$ cat src/rtl/cpu_types_pkg.sv
// Shared types for the cache-to-memory interface and the memory arbiter FSM.
package cpu_types_pkg;

    typedef logic [31:0] word_t;

    typedef enum logic [1:0] {
        FREE   = 2'd0,
        BUSY   = 2'd1,
        ACCESS = 2'd2,
        ERROR  = 2'd3
    } ramstate_t;

    typedef enum logic [2:0] {
        IDLE,
        IGNT,
        DRGNT,
        DWGNT,
        RETRY
    } arb_state_t;

    // Which grant a RETRY cycle must return to.
    typedef enum logic [1:0] {
        GNT_I,
        GNT_DR,
        GNT_DW
    } grant_t;

    function automatic grant_t grant_of(input arb_state_t s);
        case (s)
            IGNT:    return GNT_I;
            DRGNT:   return GNT_DR;
            default: return GNT_DW;
        endcase
    endfunction

    function automatic arb_state_t state_of(input grant_t g);
        case (g)
            GNT_I:   return IGNT;
            GNT_DR:  return DRGNT;
            default: return DWGNT;
        endcase
    endfunction

endpackage

$ cat src/rtl/mem_arbiter.sv
// Arbitrates icache fills and dcache reads/writes onto a single RAM port,
// with a starvation counter that bounds icache latency under dcache load.
module mem_arbiter
    import cpu_types_pkg::*;
#(
    parameter int STARVE_LIMIT = 4,
    parameter int CNT_W        = 3
) (
    input  logic      CLK,
    input  logic      nRST,
    input  logic      iREN,
    input  word_t     iaddr,
    output logic      iwait,
    output word_t     iload,
    input  logic      dREN,
    input  logic      dWEN,
    input  word_t     daddr,
    input  word_t     dstore,
    output logic      dwait,
    output word_t     dload,
    output logic      ramREN,
    output logic      ramWEN,
    output word_t     ramaddr,
    output word_t     ramstore,
    input  word_t     ramload,
    input  ramstate_t ramstate
);

    localparam logic [CNT_W-1:0] LIMIT = CNT_W'(STARVE_LIMIT);

    arb_state_t       state_reg, state_next;
    grant_t           saved_reg;
    logic [CNT_W-1:0] cnt_reg, cnt_next;
    word_t            addr_reg, data_reg;
    logic             ren_reg, wen_reg;
    logic             starved, i_done, dr_done, dw_done;

    assign starved = iREN && (cnt_reg == LIMIT);

    // Count applied on a D grant: grows only while the icache is left waiting.
    assign cnt_next = !iREN ? '0 :
                      (cnt_reg == LIMIT) ? LIMIT : cnt_reg + CNT_W'(1);

    // A reader that withdrew never sees a completion, even if ACCESS arrives.
    assign i_done  = (state_reg == IGNT)  && iREN && (ramstate == ACCESS);
    assign dr_done = (state_reg == DRGNT) && dREN && (ramstate == ACCESS);
    assign dw_done = (state_reg == DWGNT) && (ramstate == ACCESS);

    assign iwait    = !i_done;
    assign iload    = i_done ? ramload : '0;
    assign dwait    = !(dr_done || dw_done);
    assign dload    = dr_done ? ramload : '0;
    assign ramREN   = ren_reg;
    assign ramWEN   = wen_reg;
    assign ramaddr  = addr_reg;
    assign ramstore = data_reg;

    always_comb begin
        state_next = state_reg;
        case (state_reg)
            IDLE: begin
                if (starved)   state_next = IGNT;
                else if (dWEN) state_next = DWGNT;
                else if (dREN) state_next = DRGNT;
                else if (iREN) state_next = IGNT;
            end
            IGNT: begin
                if (!iREN || ramstate == ACCESS) state_next = IDLE;
                else if (ramstate == ERROR)      state_next = RETRY;
            end
            DRGNT: begin
                if (!dREN || ramstate == ACCESS) state_next = IDLE;
                else if (ramstate == ERROR)      state_next = RETRY;
            end
            DWGNT: begin
                if (ramstate == ACCESS)     state_next = IDLE;
                else if (ramstate == ERROR) state_next = RETRY;
            end
            RETRY:   state_next = state_of(saved_reg);
            default: state_next = IDLE;
        endcase
    end

    always_ff @(posedge CLK or negedge nRST) begin
        if (!nRST) begin
            state_reg <= IDLE;
            saved_reg <= GNT_I;
            cnt_reg   <= '0;
            addr_reg  <= '0;
            data_reg  <= '0;
            ren_reg   <= 1'b0;
            wen_reg   <= 1'b0;
        end else begin
            state_reg <= state_next;
            ren_reg   <= (state_next == IGNT) || (state_next == DRGNT);
            wen_reg   <= (state_next == DWGNT);
            if (state_next == RETRY) begin
                saved_reg <= grant_of(state_reg);
            end
            // Request is latched only when leaving IDLE; retries reuse it.
            if (state_reg == IDLE) begin
                case (state_next)
                    IGNT: begin
                        addr_reg <= iaddr;
                        cnt_reg  <= '0;
                    end
                    DRGNT: begin
                        addr_reg <= daddr;
                        cnt_reg  <= cnt_next;
                    end
                    DWGNT: begin
                        addr_reg <= daddr;
                        data_reg <= dstore;
                        cnt_reg  <= cnt_next;
                    end
                    default: ;
                endcase
            end
        end
    end

endmodule

$ cat config.mk
export PLATFORM = asap7
export DESIGN_NAME = mem_arbiter
export DESIGN_NICKNAME = d
export VERILOG_FILES = /design/src/rtl/cpu_types_pkg.sv /design/src/rtl/mem_arbiter.sv
export SDC_FILE = /design/constraint.sdc
export NUM_CORES = 1
export LEC_CHECK = 0
export BUFFER_PORTS_ARGS = -buffer_cell BUFx4_ASAP7_75t_R
export CAP_MARGIN = 20
export CORE_ASPECT_RATIO = 2
export CORE_MARGIN = 1
export CORE_UTILIZATION = 42
export CORNER = TC
export DETAILED_ROUTE_END_ITERATION = 10
export PLACE_DENSITY = 0.79
export SLEW_MARGIN = 30
export SYNTH_ARGS = -nofsm -noshare
export SYNTH_HDL_FRONTEND = slang
export SYNTH_SLANG_ARGS = --single-unit
$ cat constraint.sdc
# times in ps, capacitances in fF
create_clock -name CLK -period 280 [get_ports CLK]
set_input_delay 14 -clock CLK [delete_from_list [all_inputs] [get_ports CLK]]
set_output_delay 14 -clock CLK [all_outputs]
set_load 5 [all_outputs]
# Word level (Yosys, flattened, before mapping)
# Index checks and enable logic that the tools add are counted.
[word_totals] output_inout_bits=132 reg_bits=74
[op_classes] n_eq_ne=12 n_reduce_logical=20 muxes=17 addsub=1
[ops] op="two-way mux 32 bit" n=2
[ops] op="case mux 32 bit (2 select lines)" n=1
[ops] op="two-way mux 3 bit" n=10
[ops] op="case mux 3 bit (5 select lines)" n=1
[ops] op="equality test 3 x 2 -> 1 bit, second input constant" n=4
[ops] op="equality test 3 bit, second input constant" n=3
[ops] op="case mux 2 bit (2 select lines)" n=2
[ops] op="equality test 3 x 1 -> 1 bit, second input constant" n=2
[ops] op="logical AND 1 bit" n=6
[ops] op="case mux 3 bit (2 select lines)" n=1
[ops] op="equality test 2 bit, second input constant" n=2
[ops] op="logical NOT 1 bit" n=4
[ops] op="logical OR 1 bit" n=4
[ops] op="AND reduction 2 bit" n=2
[ops] op="adder 3 x 1 -> 3 bit, second input constant" n=1
[ops] op="logical NOT 3 bit" n=1
[ops] op="equality test 2 x 1 -> 1 bit, second input constant" n=1
[ops] op="logical NOT 2 bit" n=1
[ops] op="nonzero test 2 bit" n=1
[ops] op="OR reduction 2 bit" n=1

# Logic depth before layout (Yosys ltp)
# Gate-level depths: netlist (run 1).
[logic_depth] ltp_word=9 depth_mapped=9 depth_no_buf=6

# Worst setup path after synthesis (run 1)
# OpenSTA, ideal clock, no wires.
[synth_timing] kind="register to register" startpoint="reg state_reg[0]" endpoint="reg addr_reg[0] (netlist: ramaddr[0])" stages_incl_launch_ff=9 setup_slack_ps=-18.3 n_path_buf=2 period_less_slack_ps=298.3 t_arrival_ps=279.3 path_cell_list="DFFASRHQNx1 -> INVx1 -> OA211x2 -> AO21x1 -> OR2x2 -> BUFx6f -> OAI21x1 -> BUFx6f -> AO22x2"
[synth_via] elab_chain_cells=9
[synth_rtl] element="start: declaration" line="mem_arbiter.sv:31" rtl="arb_state_t state_reg, state_next;"
[synth_rtl] element="start signal: assignment" line="mem_arbiter.sv:94" rtl="state_reg <= state_next;"
[synth_rtl] element="two-way mux 3 bit" line="mem_arbiter.sv:65" rtl="else if (iREN) state_next = IGNT;"
[synth_rtl] element="two-way mux 3 bit" line="mem_arbiter.sv:64" rtl="else if (dREN) state_next = DRGNT;"
[synth_rtl] element="two-way mux 3 bit" line="mem_arbiter.sv:63" rtl="else if (dWEN) state_next = DWGNT;"
[synth_rtl] element="two-way mux 3 bit" line="mem_arbiter.sv:62" rtl="if (starved) state_next = IGNT;"
[synth_rtl] element="case mux 3 bit (5 select lines)" line="mem_arbiter.sv:60" rtl="case (state_reg)"
[synth_rtl] element="equality test 3 x 2 -> 1 bit" line="mem_arbiter.sv:102" rtl="case (state_next)"
[synth_rtl] element="OR reduction 2 bit (no source line)"
[synth_rtl] element="nonzero test 2 bit (no source line)"
[synth_rtl] element="AND reduction 2 bit (no source line)"
[synth_rtl] element="end signal: assignment" line="mem_arbiter.sv:104" rtl="addr_reg <= iaddr;"
[synth_rtl] element="end signal: assignment" line="mem_arbiter.sv:108" rtl="addr_reg <= daddr;"
[synth_rtl] element="end signal: assignment" line="mem_arbiter.sv:112" rtl="addr_reg <= daddr;"
[synth_rtl] element="end: declaration" line="mem_arbiter.sv:34" rtl="word_t addr_reg, data_reg;"
# Several ways; a longest one is shown, not always the timed one.
# A chain may end at the register's enable or synchronous reset.

# Final worst setup path (run 1)
[layout_timing] startpoint="reg state_reg[0]" endpoint="reg addr_reg[8] (netlist: ramaddr[8])"
# Same word-level chain as after synthesis.

==> flow_summary.json, run 1 <==
{
  "holdCritPathClass": "in -> reg",
  "synth-async-reset-ratio_pct": 100,
  "cts.path.max_buffers": 2,
  "power.internal_mw": 1.32,
  "rr_endpoint": "ramaddr[8]",
  "cts_tree": "done",
  "yosysSeqAreaShare_pct": 47.4,
  "crit_end": "ramaddr[8]",
  "maxCapViolCount": 0,
  "pwr-share-seq_pct": 24.9,
  "hold_viol": 0,
  "clock_skew_ps": 3.79,
  "initial_core_util_pct": 43.2,
  "syn_area_um2": 59.1,
  "hpwl_um": 1500,
  "cp.required_ps": 339,
  "grt_max_degree": 54,
  "r2r_slack_ps": -28,
  "slew_viol_final": 0,
  "yosysTopAreaCell": "DFFASRHQNx1",
  "core-area_um2": 137,
  "fin_nets": 1028,
  "die_x_um": 10.4,
  "drc": 0,
  "viasPerCell": 6.13,
  "yosys-top-cells-count": "76 x INVx1, 74 x DFFASRHQNx1, 68 x AND3x1",
  "dp_worst_setup_slack_ps": -18.9,
  "fin_crit_sh_pct": 110,
  "p_sw_share_pct": 41.2,
  "violations": "setup timing",
  "startpoint": "state_reg[0]",
  "routedWlPerCell_um": 2.10,
  "yosysWarnings": 1,
  "critical_path_arrival_ps": 367,
  "cts_root_buf": "BUFx4",
  "setup_tns_ps": -2971,
  "holdPathStages": 4,
  "grt_pass1_vias": 6446,
  "worstSetupEndpointType": "register",
  "rows": 61,
  "io_pins": 267,
  "synth_seq_cells": 74,
  "leakagePower_nw": 111,
  "area_delta_synth_final_pct": 86.9,
  "path_max_fanout": 32,
  "yosysUniqueCellTypes": 26,
  "pwr-share-clk_pct": 9.4,
  "power_density_nw_per_um2": 20400,
  "p_sw_uw": 927,
  "cts.sinks": 74,
  "rr_worst_depth": 8,
  "wl_m2_um": 558,
  "synth.most_common_cell": "INVx1",
  "wl_m3_um": 1140,
  "die_h_um": 18.8,
  "rsz0062_at_grt": "true",
  "netlist.area_leader.share_pct": 47.4,
  "critPathKind": "reg -> reg",
  "grt-ovfl-total": 0,
  "cts_buffers": 9,
  "avgSynthCellArea_um2": 0.140,
  "io_buffers": 266,
  "drive_gt1_share_pct": 58.6,
  "fin_ws_ps": -27.7,
  "diodes": 0,
  "r2r-start": "state_reg[0]",
  "slew_headroom_pct": 47.1,
  "startpoint_type": "register",
  "run_status": "finished, violations left",
  "cts-htree-levels": 3,
  "grt.total_usage_pct": 12.9,
  "grt_pass1_wl_um": 3160,
  "synthTopCellsByArea": "DFFASRHQNx1 47%, AND3x1 10%, AO22x1 7.5%",
  "syn-instance-count": 423,
  "drt_iter0_markers": 125,
  "tightest_slew_ps": 169,
  "fin_crit_ps": 308,
  "gp_congestion": 0.604,
  "dr.pass1.iters": 4,
  "peakVddDrop_uv": 8260,
  "synth_ff_type": "DFFASRHQNx1",
  "ant_nets": 0,
  "finalWirelength_um": 2140,
  "die_area_um2": 195,
  "clk_pin_slew_ps": 28,
  "fmax_ghz": 3.25,
  "dr_wl_m4_um": 233,
  "clock_latency_ps": 63,
  "setup_viol": 134,
  "combPwrFrac_pct": 65.6,
  "num_vias": 6256
}
[per-layer routing]
layer	track usage (%)	share of wire, %
M2	20.5	26
M3	28.7	53
M4	5.83	11
M5	8.24	9.8
M6	0	0
M7	0	0
[final cells by class]
| class | count | area, µm² |
|---|---|---|
| clock inverters | 4 | 0.408 |
| multi-input cells | 236 | 26.9 |
| fillers | 564 | 26.5 |
| tie cells | 74 | 3.24 |
| repair buffers | 421 | 43.5 |
| clock buffers | 12 | 1.37 |
| well taps | 122 | 3.56 |
| inverters | 77 | 3.43 |
| flip-flops and latches | 74 | 28.1 |
[cell usage in the layout, fill, tap and decap left out, drive strengths merged]
| cell | count |
|---|---|
| BUF | 433 |
| AND4 | 3 |
| NOR3 | 1 |
| NAND2 | 3 |
| TIEHI | 74 |
| DFFASRHQN | 74 |
| AO21 | 37 |
| AO22 | 64 |
| OR2 | 1 |
| AO32 | 3 |
| OA31 | 1 |
| INV | 81 |
| OR3 | 2 |
| AND2 | 35 |
| AND3 | 68 |
| OA211 | 8 |
| XOR2 | 1 |
| AOI21 | 1 |
| NOR2 | 4 |
| OAI21 | 1 |
| OA21 | 3 |
[power by group through the flow]
| stage | sequential (mW) | clock (mW) | combinational [mW] |
|---|---|---|---|
| finish | 0.561 | 0.213 | 1.48 |
| global route | 0.567 | 0.222 | 1.53 |
| CTS | 0.561 | 0.214 | 1.43 |
| detailed placement | 0.572 | 0 | 1.35 |
| global placement | 0.570 | 0 | 1.33 |
| floorplan | 0.563 | 0 | 0.940 |
[how the worst min path moves through the flow]
stage / end / startpoint
2_1_floorplan: cnt_reg[0] / nRST
3_3_place_gp: ramstore[2] / dstore[2]
3_5_place_dp: ramstore[2] / dstore[2]
4_1_cts: ramaddr[21] / nRST
5_1_grt: ramstore[12] / dstore[12]
6_report: ramstore[31] / dstore[31]
[cells by family after synthesis]
logic type / count (synthesis) / share of synthesized area [%]
xor+xnor: 1 / 0.271
flops: 74 / 47.4
simple gates: 117 / 17.5
buf+inv: 112 / 10.8
other cells: 1 / 0.0740
compound gates: 118 / 23.9
[metrics by stage]
stage	area (µm²)	utilization (%)	cells	power (mW)	hold slack, ps
after floorplan	62.3	-	496	1.50	-7.16
after global placement	93.0	67.9	877	1.90	48.8
after detailed placement	93.0	67.9	877	1.92	49.3
after CTS	108	78.8	1009	2.21	0.211
after global routing	110	80.7	1020	2.31	0.125
final	110	80.7	1020	2.25	2.09
[critical path, cell delays in order (launching register included)]
cell,delay (ps)
DFFASRHQNx1,69
BUFx3,29
AND2x4,21
OA211x2,34
AO21x1,25
OA211x2,36
BUFx12f,23
AO22x1,32
AO22x2,27
[repair_timing]
action	4_1_cts	5_1_grt
hold buffers	105	7
gates cloned	6	2
endpoints found under the hold margin	142	8
gates resized for setup	142	63
setup buffers	5	2
endpoints found under the setup margin	134	135
pin swaps	32	28
Note: power is estimated with default switching activity, not from simulation.
==> run 2, diff against run 1 <==
- CELL_PAD_IN_SITES_DETAIL_PLACEMENT: unset -> 0
- CELL_PAD_IN_SITES_GLOBAL_PLACEMENT: unset -> 1
- CORE_UTILIZATION: 42 -> 31
- PLACE_DENSITY: 0.79 -> unset
- PLACE_DENSITY_LB_ADDON: unset -> 0.1
- SETUP_SLACK_MARGIN: unset -> 10.0
==> flow_summary.json, run 2 (same netlist as run 1, synthesis figures left out) <==
{
  "clock_skew_ps": 4.08,
  "run_status": "finished, violations left",
  "fin_hold_ws_ps": 1.97,
  "r2r-start": "state_reg[0]",
  "grt.total_usage_pct": 9.92,
  "initial_core_util_pct": 31.3,
  "hold_viol": 0,
  "die_x_um": 11.8,
  "path_max_fanout": 7,
  "viasPerCell": 5.83,
  "grt_max_degree": 70,
  "startpoint_type": "register",
  "io_buffers": 266,
  "rr_endpoint": "ramaddr[16]",
  "cts_tree": "done",
  "r2r_slack_ps": -34,
  "wl_m2_um": 737,
  "num_vias": 6113,
  "rsz0062_at_grt": "true",
  "max_stage_delay_ps": 68,
  "crit_chain": "INVx2 -> BUFx6f -> AND4x2 -> BUFx6f -> AND3x1 -> BUFx6f",
  "holdPathStages": 4,
  "cts.path.max_buffers": 2,
  "slew_viol_final": 0,
  "final_cell_mix": "209 x BUFx4, 111 x BUFx2, 96 x BUFx6f",
  "crit_buf_inv": 4,
  "core-area_um2": 189,
  "cts.sinks": 74,
  "setup_viol": 133,
  "io_pins": 267,
  "layout_commonest_cell": "BUFx4",
  "diodes": 0,
  "rows": 72,
  "critPathKind": "reg -> out",
  "power_density_nw_per_um2": 20400,
  "drc": 0,
  "cp.required_ps": 266,
  "grt-ovfl-total": 0,
  "critical_path_arrival_ps": 300,
  "hp-start": "dstore[20]",
  "area_delta_synth_final_pct": 89.9,
  "dpl.cell_count": 897,
  "crit_path_frequent_cell": "BUFx6f",
  "clk_pin_slew_ps": 27,
  "fin_nets": 1035,
  "fin_crit_ps": 314,
  "dp_worst_setup_slack_ps": -15.3,
  "holdPathEnd": "ramstore[20]",
  "ant_nets": 0,
  "slew_headroom_pct": 36.9,
  "dr_wl_m4_um": 192,
  "drive_gt1_share_pct": 58.6,
  "violations": "setup timing",
  "die_area_um2": 253,
  "grt_pass1_wl_um": 3170,
  "clock_latency_ps": 63,
  "setup_tns_ps": -3591,
  "grt_pass1_vias": 6021,
  "cts-htree-levels": 3,
  "finalWirelength_um": 2090,
  "leakagePower_nw": 114,
  "tightest_slew_ps": 202,
  "gp_congestion": 0.606,
  "fin_ws_ps": -33.9,
  "design_area_um2": 112,
  "cts_buffers": 9,
  "fin_crit_sh_pct": 112,
  "path_delay_family": "buffers and inverters",
  "die_h_um": 21.5,
  "wl_m3_um": 1010,
  "worstSetupEndpointType": "output port",
  "peakVddDrop_uv": 6970,
  "fin_total_pwr_mw": 2.29,
  "holdCritPathClass": "in -> reg",
  "final_cells": 1049,
  "maxCapViolCount": 0,
  "routedWlPerCell_um": 1.99,
  "dpl-instance-area_um2": 93.4,
  "fmax_ghz": 3.19,
  "final_core_utilization_pct": 59.4,
  "rr_worst_depth": 8,
  "drt_iter0_markers": 107,
  "crit_slowest_cell": "DFFASRHQNx1",
  "hpwl_um": 1460,
  "dr.pass1.iters": 3,
  "cts_root_buf": "BUFx4"
}
-- run 2: final cells by class --
cell class	count	area, µm²
clock buffer	11	1.27
multi-input combinational	236	26.9
fill	1072	76.7
tie	74	3.24
sequential	74	28.1
inverter	77	3.41
tap	144	4.20
clock inverter	5	0.452
timing repair buffer	428	44.7
-- run 2: report_power, final --
part	switching (mW)	leakage, nW	internal (mW)
combinational	0.769	99.5	0.750
clock	0.118	2.09	0.0906
sequential	0.0482	12.3	0.510
total	0.935	114	1.35
-- run 2: what timing repair did --
| action | in CTS | in global routing |
|---|---|---|
| resized for setup | 218 | 10 |
| gates cloned | 14 | 2 |
| endpoints found under the setup margin | 133 | 134 |
| setup buffers | 9 | 0 |
| pin swaps | 77 | 43 |
| endpoints found under the hold margin | 142 | 8 |
| hold buffers | 104 | 7 |
-- run 2: worst max-delay path by stage --
| stage | slack, ps | from | end | depth (start not counted) |
|---|---|---|---|---|
| finish | -34 | state_reg[0] | iload[4] | 6 |
| global route | -44 | state_reg[0] | iload[4] | 6 |
| CTS | -33 | state_reg[0] | iload[4] | 6 |
| detailed placement | -15 | state_reg[0] | ramaddr[29] | 7 |
| global placement | -13 | state_reg[0] | ramstore[16] | 7 |
| floorplan | -18 | state_reg[0] | ramaddr[0] | 8 |
-- run 2: worst reg2reg max path: cells and delay by family, from the launching register on --
family / cells / stage delay (ps)
buffers and inverters: 2 / 61
and+or+nand+nor: 2 / 50
AOI/OAI and AO/OA: 4 / 116
DFF: 1 / 68
-- run 2: layer usage --
layer  share of wire, %  vias up  GRT usage [%]
M2                   35     3215           20.9
M7                    0        -              0
M1                    -     2313              -
M3                   48      423           20.0
M5                  7.2        0           4.39
M6                    0        0              0
M4                  9.2      162           3.39
==> run 3, diff against run 2 <==
- ABC_AREA: unset -> 1
- CORE_UTILIZATION: 31 -> 33
==> flow_summary.json, run 3 <==
{
  "holdCritPathClass": "in -> reg",
  "syn-instance-count": 654,
  "cts.path.max_buffers": 2,
  "cts_tree": "done",
  "die_area_um2": 296,
  "yosysUniqueCellTypes": 20,
  "dr.pass1.iters": 4,
  "design_area_um2": 136,
  "hpwl_um": 1740,
  "netlist.area_leader.share_pct": 37.2,
  "dp_worst_setup_slack_ps": -38.2,
  "fin_crit_ps": 345,
  "grt-ovfl-total": 0,
  "final_core_utilization_pct": 60.5,
  "drt_iter0_markers": 98,
  "yosysWarnings": 1,
  "peakVddDrop_uv": 7450,
  "maxCapViolCount": 0,
  "syn_area_um2": 75.3,
  "setup_tns_ps": -7510,
  "initial_core_util_pct": 33.6,
  "grt.total_usage_pct": 9.93,
  "fin_ws_ps": -64.7,
  "layout_commonest_cell": "BUFx4",
  "die_h_um": 23.4,
  "critPathKind": "reg -> out",
  "finalWirelength_um": 2370,
  "rsz0062_at_grt": "true",
  "violations": "setup timing",
  "synthTopCellsByArea": "DFFASRHQNx1 37%, OAI21x1 21%, INVx1 10%",
  "cp.required_ps": 266,
  "setup_viol": 135,
  "fmax_ghz": 2.90,
  "gp_congestion": 0.536,
  "dpl.cell_count": 1172,
  "slew_viol_final": 0,
  "dpl-instance-area_um2": 114,
  "rows": 78,
  "startpoint_type": "register",
  "die_x_um": 12.7,
  "grt_pass1_vias": 7329,
  "yosys-top-cells-count": "179 x INVx1, 136 x OAI21x1, 82 x NAND2x1",
  "fin_crit_sh_pct": 123,
  "routedWlPerCell_um": 1.73,
  "worstSetupEndpointType": "output port",
  "fin_nets": 1348,
  "yosysTopAreaCell": "DFFASRHQNx1",
  "slew_headroom_pct": 47.8,
  "power_density_nw_per_um2": 21700,
  "synth_seq_cells": 74,
  "drc": 0,
  "hold_viol": 0,
  "area_delta_synth_final_pct": 80.0,
  "viasPerCell": 5.28,
  "leakagePower_nw": 131,
  "final_cell_mix": "242 x BUFx4, 177 x INVx1, 158 x BUFx2",
  "drive_gt1_share_pct": 50.4,
  "clk_pin_slew_ps": 26,
  "path_max_fanout": 18,
  "synth-async-reset-ratio_pct": 100,
  "io_buffers": 266,
  "critical_path_arrival_ps": 331,
  "synth.most_common_cell": "INVx1",
  "grt_max_degree": 53,
  "cts-htree-levels": 3,
  "avgSynthCellArea_um2": 0.115,
  "grt_pass1_wl_um": 3750,
  "cts_root_buf": "BUFx4",
  "yosysSeqAreaShare_pct": 37.2,
  "core-area_um2": 224,
  "run_status": "finished, violations left",
  "synth_ff_type": "DFFASRHQNx1",
  "diodes": 0,
  "clock_skew_ps": 4.32,
  "io_pins": 267,
  "clock_latency_ps": 66,
  "cts_buffers": 9,
  "tightest_slew_ps": 167,
  "cts.sinks": 74,
  "ant_nets": 0,
  "final_cells": 1374,
  "num_vias": 7250
}
## run 3: cell count changes in the layout (fill, tap and decap cells not counted), sizes merged, moves of 29 or more
cell / change
OAI21: +135
INV: +105
BUF: +85
NAND2: +79
AO22: -64
AND3: -35
AND2: +31
AO21: -29
## run 3: repair_timing
item	in CTS	in global routing
cloned	12	0
endpoints found under the hold margin	139	8
setup endpoints to repair	135	138
pin swaps	32	12
setup buffers	13	3
resized for setup	160	2
hold buffers	150	8
## run 3: metrics by stage
stage / hold WS (ps) / power [mW]
floorplan: -7.16 / 1.96
global placement: 43.9 / 2.48
detailed placement: 44.0 / 2.48
CTS: 0.111 / 2.96
global route: -0.0301 / 3.07
finish: 3.94 / 2.95
## run 3: kinds of logic (layout without fill, tap and decap cells)
group | after synthesis | in the layout | share of synthesized area, %
buffers and inverters | 221 | 712 | 14.7
XOR/XNOR | 1 | 1 | 0.213
AND/OR/NAND/NOR | 206 | 206 | 24.7
flip-flops | 74 | 74 | 37.2
AO/OA/AOI/OAI | 151 | 151 | 23.0
other | 1 | 74 | 0.0580
## run 3: metal layers
metal  track usage (%)  part of all wire [%]  wire length (µm)
M2                18.1                    34               796
M7                   0                     0                 0
M3                23.2                    54              1280
M4                3.83                   9.2               217
M6                   0                     0                 0
M5                2.81                   3.0                72
## run 3: critical path, stage by stage (launching register included)
cell         delay [ps]
DFFASRHQNx1          63
BUFx6f               24
BUFx3                23
NAND3x1              23
NOR2x1               20
AND3x2               27
BUFx6f               23
AND2x2               25
BUFx4                30
## run 3: power breakdown
| part | leakage, nW | internal [mW] | switching (mW) |
|---|---|---|---|
| Sequential | 12.4 | 0.514 | 0.0447 |
| Combinational | 116 | 0.942 | 1.23 |
| Clock | 2.09 | 0.0853 | 0.131 |
| Total | 131 | 1.54 | 1.40 |
## run 3: worst paths after layout
check,start,endpoint,slack [ps],cells past startpoint
max reg2reg,state_reg[1],ramaddr[7],-59,13
min,daddr[7],ramaddr[7],4,6
max in group asynchronous,nRST,saved_reg[0],166,5
min in group asynchronous,nRST,ramaddr[31],9,4
min reg2reg,ramstore[28],ramstore[28],64,3
max,state_reg[1],iload[13],-65,8
## run 3: area by class of cell
cell class / count / area (µm²)
fillers: 1222 / 88.4
clock inverters: 6 / 0.787
flip-flops and latches: 74 / 28.1
clock buffers: 10 / 1.12
repair buffers: 514 / 51.1
tie cells: 74 / 3.24
inverters: 182 / 8.11
multi-input cells: 358 / 38.7
well taps: 156 / 4.55
